[src/rtl/iter_alu_exu_if.sv]
// ----------------------------------------------------------------------------
// iter_alu_exu_if : request/response channel bundle for iter_alu_exu
// Revision        : 1.0
// ----------------------------------------------------------------------------
`default_nettype none

interface iter_alu_exu_if #(
  parameter int XLEN   = 32,
  parameter int GPR_AW = 5
);
  logic              req_vld;
  logic              req_rdy;
  logic [3:0]        req_op;
  logic [GPR_AW-1:0] req_rs1;
  logic [GPR_AW-1:0] req_rs2;
  logic [XLEN-1:0]   req_imm;
  logic              req_use_imm;
  logic [GPR_AW-1:0] req_rd;

  logic              rsp_vld;
  logic              rsp_rdy;
  logic [GPR_AW-1:0] rsp_rd;
  logic [XLEN-1:0]   rsp_data;
  logic              rsp_err;

  modport master (
    output req_vld, req_op, req_rs1, req_rs2, req_imm, req_use_imm, req_rd, rsp_rdy,
    input  req_rdy, rsp_vld, rsp_rd, rsp_data, rsp_err
  );

  modport slave (
    input  req_vld, req_op, req_rs1, req_rs2, req_imm, req_use_imm, req_rd, rsp_rdy,
    output req_rdy, rsp_vld, rsp_rd, rsp_data, rsp_err
  );
endinterface

`default_nettype wire

[src/rtl/iter_alu_exu.sv]
// ----------------------------------------------------------------------------
// iter_alu_exu : ALU execute unit with private GPR file and iterative shifter
// Revision     : 1.0
// ----------------------------------------------------------------------------
`default_nettype none

module iter_alu_exu #(
  parameter int XLEN       = 32,
  parameter int GPR_AW     = 5,
  parameter int SHIFT_STEP = 1
) (
  input  logic              clk,
  input  logic              rst,
  iter_alu_exu_if.slave     bus,
  input  logic [GPR_AW-1:0] dbg_raddr,
  output logic [XLEN-1:0]   dbg_rdata
);

  localparam int NREG    = 2 ** GPR_AW;
  localparam int SHAMT_W = $clog2(XLEN);
  localparam int STEP_W  = $clog2(SHIFT_STEP + 1);

  localparam logic [3:0] OP_ADD  = 4'd0;
  localparam logic [3:0] OP_SUB  = 4'd1;
  localparam logic [3:0] OP_AND  = 4'd2;
  localparam logic [3:0] OP_OR   = 4'd3;
  localparam logic [3:0] OP_XOR  = 4'd4;
  localparam logic [3:0] OP_SLT  = 4'd5;
  localparam logic [3:0] OP_SLTU = 4'd6;
  localparam logic [3:0] OP_SLL  = 4'd7;
  localparam logic [3:0] OP_SRL  = 4'd8;
  localparam logic [3:0] OP_SRA  = 4'd9;

  localparam logic [1:0] SH_SLL = 2'd0;
  localparam logic [1:0] SH_SRL = 2'd1;
  localparam logic [1:0] SH_SRA = 2'd2;

  typedef enum logic [1:0] {
    S_IDLE  = 2'd0,
    S_SHIFT = 2'd1,
    S_RESP  = 2'd2
  } state_t;

  state_t             state;
  logic [XLEN-1:0]    gpr [NREG];
  logic [XLEN-1:0]    res_data;
  logic [GPR_AW-1:0]  res_rd;
  logic               res_err;
  logic [XLEN-1:0]    acc;
  logic [SHAMT_W-1:0] rem;
  logic [1:0]         sh_kind;

  logic               req_hsk;
  logic               rsp_hsk;
  logic               fwd1;
  logic               fwd2;
  logic [XLEN-1:0]    src1;
  logic [XLEN-1:0]    src2;
  logic [SHAMT_W-1:0] shamt;
  logic [XLEN-1:0]    alu_res;
  logic               alu_err;
  logic               is_shift;
  logic [1:0]         new_kind;
  logic [STEP_W-1:0]  step;
  logic [XLEN-1:0]    acc_nxt;
  logic [SHAMT_W-1:0] rem_nxt;

  assign bus.req_rdy  = (state == S_IDLE) | ((state == S_RESP) & bus.rsp_rdy);
  assign bus.rsp_vld  = (state == S_RESP);
  assign bus.rsp_rd   = res_rd;
  assign bus.rsp_data = res_data;
  assign bus.rsp_err  = res_err;

  assign req_hsk = bus.req_vld & bus.req_rdy;
  assign rsp_hsk = bus.rsp_vld & bus.rsp_rdy;

  assign dbg_rdata = (dbg_raddr == '0) ? '0 : gpr[dbg_raddr];

  // A request accepted in RESP sees the result retiring in the same cycle.
  assign fwd1 = (state == S_RESP) && (bus.req_rs1 == res_rd) && (res_rd != '0);
  assign fwd2 = (state == S_RESP) && (bus.req_rs2 == res_rd) && (res_rd != '0);

  always_comb begin
    src1 = '0;
    src2 = '0;
    if (fwd1) begin
      src1 = res_data;
    end else if (bus.req_rs1 != '0) begin
      src1 = gpr[bus.req_rs1];
    end
    if (bus.req_use_imm) begin
      src2 = bus.req_imm;
    end else if (fwd2) begin
      src2 = res_data;
    end else if (bus.req_rs2 != '0) begin
      src2 = gpr[bus.req_rs2];
    end
  end

  assign shamt = src2[SHAMT_W-1:0];

  always_comb begin
    alu_res  = '0;
    alu_err  = 1'b0;
    is_shift = 1'b0;
    new_kind = SH_SLL;
    case (bus.req_op)
      OP_ADD:  alu_res = src1 + src2;
      OP_SUB:  alu_res = src1 - src2;
      OP_AND:  alu_res = src1 & src2;
      OP_OR:   alu_res = src1 | src2;
      OP_XOR:  alu_res = src1 ^ src2;
      OP_SLT:  alu_res = {{(XLEN-1){1'b0}}, ($signed(src1) < $signed(src2))};
      OP_SLTU: alu_res = {{(XLEN-1){1'b0}}, (src1 < src2)};
      OP_SLL: begin
        is_shift = 1'b1;
        new_kind = SH_SLL;
      end
      OP_SRL: begin
        is_shift = 1'b1;
        new_kind = SH_SRL;
      end
      OP_SRA: begin
        is_shift = 1'b1;
        new_kind = SH_SRA;
      end
      default: alu_err = 1'b1;
    endcase
  end

  // Per-cycle shift distance is bounded by SHIFT_STEP, keeping the shifter narrow.
  always_comb begin
    step = '0;
    if (int'(rem) < SHIFT_STEP) begin
      step = STEP_W'(rem);
    end else begin
      step = STEP_W'(SHIFT_STEP);
    end
    case (sh_kind)
      SH_SLL:  acc_nxt = acc << step;
      SH_SRL:  acc_nxt = acc >> step;
      default: acc_nxt = $unsigned($signed(acc) >>> step);
    endcase
    rem_nxt = rem - SHAMT_W'(step);
  end

  always_ff @(posedge clk or posedge rst) begin
    if (rst) begin
      state    <= S_IDLE;
      res_data <= '0;
      res_rd   <= '0;
      res_err  <= 1'b0;
      acc      <= '0;
      rem      <= '0;
      sh_kind  <= SH_SLL;
      for (int i = 0; i < NREG; i++) begin
        gpr[i] <= '0;
      end
    end else begin
      if (rsp_hsk && !res_err && (res_rd != '0)) begin
        gpr[res_rd] <= res_data;
      end

      case (state)
        S_IDLE, S_RESP: begin
          if (req_hsk) begin
            res_rd <= bus.req_rd;
            if (alu_err) begin
              res_data <= '0;
              res_err  <= 1'b1;
              state    <= S_RESP;
            end else if (is_shift) begin
              res_err <= 1'b0;
              acc     <= src1;
              rem     <= shamt;
              sh_kind <= new_kind;
              if (shamt == '0) begin
                res_data <= src1;
                state    <= S_RESP;
              end else begin
                state <= S_SHIFT;
              end
            end else begin
              res_data <= alu_res;
              res_err  <= 1'b0;
              state    <= S_RESP;
            end
          end else if (rsp_hsk) begin
            state <= S_IDLE;
          end
        end

        S_SHIFT: begin
          acc <= acc_nxt;
          rem <= rem_nxt;
          if (rem_nxt == '0) begin
            res_data <= acc_nxt;
            state    <= S_RESP;
          end
        end

        default: state <= S_IDLE;
      endcase
    end
  end

endmodule

`default_nettype wire

[src/flat_wrapper.sv]
// flat-port wrapper written by rule: the top's interface ports become plain ports
module iter_alu_exu_flat 
#(
  parameter int XLEN       = 32,
  parameter int GPR_AW     = 5,
  parameter int SHIFT_STEP = 1
)
  (clk, rst, dbg_raddr, dbg_rdata, bus_req_vld, bus_req_op, bus_req_rs1, bus_req_rs2, bus_req_imm, bus_req_use_imm, bus_req_rd, bus_rsp_rdy, bus_req_rdy, bus_rsp_vld, bus_rsp_rd, bus_rsp_data, bus_rsp_err);
  iter_alu_exu_if #(.XLEN(XLEN), .GPR_AW(GPR_AW)) bus_i ();
  input  logic clk;
  input  logic rst;
  input  logic [GPR_AW-1:0] dbg_raddr;
  output logic [XLEN-1:0] dbg_rdata;
  input wire logic [$bits(bus_i.req_vld)-1:0] bus_req_vld;
  input wire logic [$bits(bus_i.req_op)-1:0] bus_req_op;
  input wire logic [$bits(bus_i.req_rs1)-1:0] bus_req_rs1;
  input wire logic [$bits(bus_i.req_rs2)-1:0] bus_req_rs2;
  input wire logic [$bits(bus_i.req_imm)-1:0] bus_req_imm;
  input wire logic [$bits(bus_i.req_use_imm)-1:0] bus_req_use_imm;
  input wire logic [$bits(bus_i.req_rd)-1:0] bus_req_rd;
  input wire logic [$bits(bus_i.rsp_rdy)-1:0] bus_rsp_rdy;
  output wire logic [$bits(bus_i.req_rdy)-1:0] bus_req_rdy;
  output wire logic [$bits(bus_i.rsp_vld)-1:0] bus_rsp_vld;
  output wire logic [$bits(bus_i.rsp_rd)-1:0] bus_rsp_rd;
  output wire logic [$bits(bus_i.rsp_data)-1:0] bus_rsp_data;
  output wire logic [$bits(bus_i.rsp_err)-1:0] bus_rsp_err;
  assign bus_i.req_vld = bus_req_vld;
  assign bus_i.req_op = bus_req_op;
  assign bus_i.req_rs1 = bus_req_rs1;
  assign bus_i.req_rs2 = bus_req_rs2;
  assign bus_i.req_imm = bus_req_imm;
  assign bus_i.req_use_imm = bus_req_use_imm;
  assign bus_i.req_rd = bus_req_rd;
  assign bus_i.rsp_rdy = bus_rsp_rdy;
  assign bus_req_rdy = bus_i.req_rdy;
  assign bus_rsp_vld = bus_i.rsp_vld;
  assign bus_rsp_rd = bus_i.rsp_rd;
  assign bus_rsp_data = bus_i.rsp_data;
  assign bus_rsp_err = bus_i.rsp_err;
  iter_alu_exu #(.XLEN(XLEN), .GPR_AW(GPR_AW), .SHIFT_STEP(SHIFT_STEP)) u_core (.clk(clk), .rst(rst), .bus(bus_i), .dbg_raddr(dbg_raddr), .dbg_rdata(dbg_rdata));
endmodule
[config.mk]
export PLATFORM = ihp-sg13g2
export DESIGN_NAME = iter_alu_exu_flat
export DESIGN_NICKNAME = d
export VERILOG_FILES = /design/src/rtl/iter_alu_exu_if.sv /design/src/rtl/iter_alu_exu.sv /design/src/flat_wrapper.sv
export SDC_FILE = /design/constraint.sdc
export NUM_CORES = 2
export LEC_CHECK = 0
export BUFFER_PORTS_ARGS = -buffer_cell sg13g2_buf_2
export CAP_MARGIN = 20
export CORE_AREA = 20 20 576 579
export DETAILED_ROUTE_END_ITERATION = 10
export DIE_AREA = 0 0 596 599
export SLEW_MARGIN = 20
export SYNTH_ARGS = -nofsm -noshare
export SYNTH_HDL_FRONTEND = slang
export SYNTH_SLANG_ARGS = --single-unit
[constraint.sdc]
create_clock -name clk -period 18.7 [get_ports clk]
set_input_delay 0.935 -clock clk [delete_from_list [all_inputs] [get_ports clk]]
set_output_delay 0.935 -clock clk [all_outputs]
set_load 0.01 [all_outputs]
# Word level (Yosys, flattened, before mapping)
# Index checks and enable logic that the tools add are counted.
[classes] reduce_logical=26 n_mux=45 eq_ne=20 magnitude_cmp=8 bitwise=10 addsub=3 shift=3
[ops] op="1024-bit bitwise mux" n=1
[ops] op="32-bit 2-to-1 mux" n=21
[ops] op="32-bit binary-select mux with 5-bit select" n=3
[ops] op="32-bit one-hot mux with 7 select lines" n=1
[ops] op="32-bit one-hot mux with 2 select lines" n=3
[ops] op="32-bit demux with 5-bit select" n=1
[ops] op="32-bit less-than comparator" n=2
[ops] op="32-bit adder" n=1
[ops] op="32-bit AND" n=1
[ops] op="32-bit OR" n=1
[ops] op="32-bit by 1-bit left shift with 32-bit output" n=1
[ops] op="32-bit by 1-bit right shift with 32-bit output" n=1
[ops] op="32-bit by 1-bit >>> shifter with 32-bit output" n=1
[ops] op="32-bit subtractor" n=1
[ops] op="32-bit bitwise XOR" n=1
[ops] op="6-bit >= comparator (second input constant)" n=4
[ops] op="5-bit inverter with 6-bit output" n=4
[ops] op="4-bit by 3-bit == test with 1-bit output (second input constant)" n=4
[ops] op="5-bit zero test" n=3
[ops] op="5-bit 2-to-1 mux" n=3
[ops] op="5-bit nonzero test" n=3
[ops] op="2-bit 2-to-1 mux" n=6
[ops] op="4-bit AND reduction" n=3
[ops] op="5-bit == test" n=2
[ops] op="26 further kinds" n=43
[word_totals] input_bits=61 register_bits=1103 word_cells=154 output_inout_bits=72

# Depth between registers and ports, before layout
[depth] ltp_word=13 depth_mapped=29 ltp_nobuf=18

# Least setup slack after synthesis
# Ideal clock, no wire load.
[synth_path] path_kind="input to register" startpoint="in bus_req_rs2[0]" endpoint="reg u_core.res_data[31], in the netlist u_core.bus.rsp_data[31]" path_slack_ns=14.847 n_path_buf=12 stages=24 required_ns=18.571 arrival_time_ns=3.724 setup_time_ns=0.129 path_cell_list="buf_8 -> buf_16 -> buf_8 -> buf_8 -> buf_8 -> buf_4 -> buf_8 -> buf_4 -> buf_4 -> buf_4 -> mux4_1 -> mux4_1 -> o21ai_1 -> a21oi_1 -> mux2_1 -> buf_2 -> or2_1 -> buf_1 -> and3_1 -> a221oi_1 -> a21oi_1 -> a21oi_1 -> mux2_1 -> o21ai_1"
[synth_between] elab_chain_len=13 word_cells_on_any_way=24 classes_between="add/sub (2); eq/ne (2); mux (11); bitwise (4); reduce/logical (5)"
[synth_lines] element="start, declared" line_no="flat_wrapper.sv:17" text="input wire logic [$bits(bus_i.req_rs2)-1:0] bus_req_rs2;"
[synth_lines] element="5-bit inverter with 6-bit output (implied by the code)" line_no="iter_alu_exu.sv:96" text="src2 = gpr[bus.req_rs2];"
[synth_lines] element="32-bit binary-select mux with 5-bit select" line_no="iter_alu_exu.sv:96"
[synth_lines] element="32-bit 2-to-1 mux (implied by the code) (2 in a row)" line_no="iter_alu_exu.sv:96"
[synth_lines] element="32-bit 2-to-1 mux" line_no="iter_alu_exu.sv:95" text="end else if (bus.req_rs2 != '0) begin"
[synth_lines] element="32-bit 2-to-1 mux *" line_no="iter_alu_exu.sv:93" text="end else if (fwd2) begin"
[synth_lines] element="32-bit 2-to-1 mux *" line_no="iter_alu_exu.sv:91" text="if (bus.req_use_imm) begin"
[synth_lines] element="32-bit subtractor, or another cell as far along" line_no="iter_alu_exu.sv:109" text="OP_SUB: alu_res = src1 - src2;"
[synth_lines] element="32-bit one-hot mux with 7 select lines" line_no="iter_alu_exu.sv:107" text="case (bus.req_op)"
[synth_lines] element="32-bit 2-to-1 mux" line_no="iter_alu_exu.sv:172" text="end else if (is_shift) begin"
[synth_lines] element="32-bit 2-to-1 mux" line_no="iter_alu_exu.sv:168" text="if (alu_err) begin"
[synth_lines] element="32-bit 2-to-1 mux" line_no="iter_alu_exu.sv:166" text="if (req_hsk) begin"
[synth_lines] element="32-bit one-hot mux with 2 select lines" line_no="iter_alu_exu.sv:164" text="case (state)"
[synth_lines] element="end signal, assigned" line_no="iter_alu_exu.sv:178" text="res_data <= src1;"
[synth_lines] element="end signal, assigned" line_no="iter_alu_exu.sv:184" text="res_data <= alu_res;"
[synth_lines] element="end signal, assigned" line_no="iter_alu_exu.sv:197" text="res_data <= acc_nxt;"
[synth_lines] element="end, declared" line_no="iter_alu_exu.sv:46" text="logic [XLEN-1:0] res_data;"
# Every way passes the cells marked *; elsewhere a longest branch is shown, timed or not. The select of a mux whose other input is x is not followed.
# A chain may end at the register's enable or synchronous reset.

# Worst setup path in the final report
[layout_path] startpoint="in bus_req_rs2[1]" endpoint="reg u_core.res_data[29], in the netlist u_core.bus.rsp_data[29]"
# The elaborated chain is that of the path after synthesis.

==> impl_metrics.json <==
{
  "slew_headroom": 0.3112,
  "hold_viol": 0,
  "finalCritPeriodShare": 0.3159,
  "dieArea_sq_um": 357000,
  "dr.first_iter.drc_count": 5197,
  "fin_setup_tns_ns": 0,
  "cts_tree": "done",
  "core-area_sq_um": 308900,
  "diodes": 0,
  "ys_types": 38,
  "avgSynthCellArea_sq_um": 19.72,
  "rsz0062_at_grt": "no",
  "ys_warn_count": 1,
  "path_max_fanout": 8,
  "reg2reg_from": "u_core.bus.rsp_rd[1]",
  "endpoint_kind": "flip-flop",
  "io_buffers": 132,
  "antenna_left": 0,
  "drv_cap": 0,
  "synthTopCellsByArea": "dfrbpq_1 (38%), mux4_1 (19%), mux2_1 (16%)",
  "p_leak_nw": 11540,
  "wl_um": 376200,
  "ys_seq_area_frac": 0.3788,
  "die_width_um": 596,
  "initial_utilization": 0.4485,
  "worst_pin_slew_ns": 1.727,
  "ctsHtreeMaxLevel": 5,
  "cellPowerDensity_nw_per_um2": 59.32,
  "vdd_drop_max_v": 0.003024,
  "setup_violations": 0,
  "vias": 57040,
  "synth-main-ff-cell": "dfrbpq_1",
  "synth_nets": 7085,
  "routed_via_density": 8.756,
  "fp.dieH_um": 599,
  "regToRegSetupSlack_ns": 13.36,
  "final-max-slew-violation-count": 0,
  "place_congestion": 0.5519,
  "drive_gt1_frac": 0.05327,
  "final_net_count": 6570,
  "max_freq_mhz": 169.3,
  "critPathLaunchType": "input port",
  "grt_max_degree": 17,
  "ys_seq_elements": 1071,
  "ctsHoldBuffers": 0,
  "well_tap_count": 0,
  "postCtsSetupBuffers": 0,
  "synth_top_area_cell": "dfrbpq_1",
  "grt_usage": 0.1311,
  "violations": "fanout limit",
  "syn-instance-count": 7024,
  "hp-class": "reg -> reg",
  "area_growth_syn_to_layout_pct": 0.6169,
  "dr.pass1.iters": 5,
  "grt_pass1_vias": 55720,
  "dp.cells": 6324,
  "rr_worst_depth": 21,
  "fin_crit_ns": 5.908,
  "routedWlPerCell_um": 57.75,
  "grt_pass1_wl_um": 522200,
  "clkTransAtPathRegs_ns": 0.03,
  "worstPathArrival_ns": 6.21,
  "crit_end": "u_core.bus.rsp_data[29]",
  "fin_skew_ns": 0.03470,
  "cts_buffers": 183,
  "drv_fanout": 1,
  "clock_latency_ns": 0.46,
  "ios": 133,
  "dp_hpwl_um": 285800,
  "cts_root_buffer": "buf_16",
  "timing.critical_path.from": "bus_req_rs2[1]",
  "timing.rr.end": "u_core.bus.rsp_data[0]",
  "post-route-drc-count": 0,
  "fin_cells": 6514,
  "clockBufferDepth": 4,
  "status": "finished with violations",
  "cts_sinks": 1071,
  "cts-resized-gates": 0,
  "overflow": 0,
  "netlist_area_sq_um": 138500,
  "path_class": "in -> reg",
  "antenna_found_initial": 3,
  "yosys.area.top_type_share": 0.3788,
  "cp.required_ns": 19.01,
  "fp-row-count": 147,
  "fin_util": 0.4513
}
-- worst max-delay path, stage by stage --
cell      delay, ns
buf_2          0.08
buf_1          0.23
buf_1          0.24
buf_1          0.32
buf_1          0.23
buf_1          0.29
buf_1          0.32
buf_1          0.31
buf_1          0.32
nor3_1         0.11
nor4_1         0.55
a221oi_1       0.31
nand2_1        0.13
a21o_1         0.13
nand2_1        0.09
nand3_1        0.09
nand4_1        0.26
a221oi_1       0.26
nor3_2         0.12
o21ai_1        0.19
and3_1         0.22
or2_1          0.11
xor2_1         0.06
a221oi_1       0.21
nor3_2         0.08
-- worst min-delay path by stage --
| stage | depth (start not counted) | endpoint | startpoint |
|---|---|---|---|
| floorplan | 2 | u_core.sh_kind[0] | u_core.sh_kind[0] |
| global placement | 2 | u_core.sh_kind[1] | u_core.sh_kind[1] |
| detailed placement | 2 | u_core.sh_kind[0] | u_core.sh_kind[0] |
| CTS | 2 | u_core.sh_kind[0] | u_core.sh_kind[0] |
| global route | 2 | u_core.sh_kind[1] | u_core.sh_kind[1] |
| finish | 2 | u_core.sh_kind[1] | u_core.sh_kind[1] |
-- sequential cells by signal (all words and copies together) (netlist names) --
register / count
u_core.gpr: 992
u_core.sh_kind: 2
u_core.rem: 5
u_core.bus.rsp_rd: 5
u_core.state: 2
u_core.acc: 32
u_core.bus.rsp_err: 1
u_core.bus.rsp_data: 32
-- report_power, final --
group	internal [mW]	switching, mW
clock	1.47	0.764
sequential	3.84	0.396
combinational	0.918	0.867
total	6.23	2.03
-- kinds of logic after synthesis --
kind of cell	Yosys count	share of synthesized area
flip-flops	1071	0.3788
AO/OA/AOI/OAI	876	0.06694
multiplexers	1948	0.3562
XOR/XNOR	80	0.008383
buffers and inverters	1945	0.1212
AND/OR/NAND/NOR	1104	0.06856
-- area by class of cell --
class	instances	area, sq um
Sequential cell	1071	52470
Fill cell	17070	169500
Multi-Input combinational cell	4008	69270
Timing Repair Buffer	1124	8399
Clock buffer	189	8573
Inverter	121	665.9
Clock inverter	1	5.443
-- metal layers --
metal / global-route usage / routed length, um / vias up
Metal5: 0.001189 / 1664 / -
Metal4: 0.01350 / 29030 / 131
Metal3: 0.2169 / 172300 / 3176
Metal1: - / - / 25200
Metal2: 0.3005 / 173200 / 28530
-- per-stage QoR --
step | area (sq um) | hold slack [ns] | worst slack [ns] | total power, mW
after floorplan | 138500 | 0.2726 | 8.568 | 5.713
after global placement | 130800 | 0.2899 | 12.55 | 5.958
after detailed placement | 130800 | 0.2941 | 12.50 | 5.986
after CTS | 139400 | 0.3017 | 13.06 | 8.191
after global routing | 139400 | 0.3184 | 12.61 | 8.481
final | 139400 | 0.3000 | 12.79 | 8.269
-- cell usage after synthesis, types with 3 or more instances --
cell type and n:
o21ai_1 311, buf_16 10, nand2b_1 96, a221oi_1 135
nor3_1 78, nor2_1 198, nor4_1 8, nand3_1 105
a21oi_1 165, and3_1 13, nand3b_1 12, nor2_2 3
xor2_1 19, buf_8 97, a21o_1 55, dfrbpq_1 1071
or2_1 19, xnor2_1 61, and4_1 24, mux2_1 1247
and2_1 73, nor4_2 5, nand4_1 37, inv_2 3
nand2_1 354, a22oi_1 205, or3_1 9, buf_4 104
nor2b_1 55, inv_1 118, buf_1 1521, buf_2 92
nor3_2 4, or4_1 7, a21oi_2 5, mux4_1 701
-- cells in the final DEF, fill, tap and decap left out, types with 118 or more instances in the layout --
cell type	Yosys	final
a221oi_1	135	135
a21oi_1	165	165
dfrbpq_1	1071	1071
o21ai_1	311	311
buf_1	1521	991
buf_2	92	133
nor2_1	198	198
mux2_1	1247	1247
inv_1	118	118
a22oi_1	205	205
mux4_1	701	701
nand2_1	354	354
buf_16	10	189
Power figures use the tool's default switching activity.
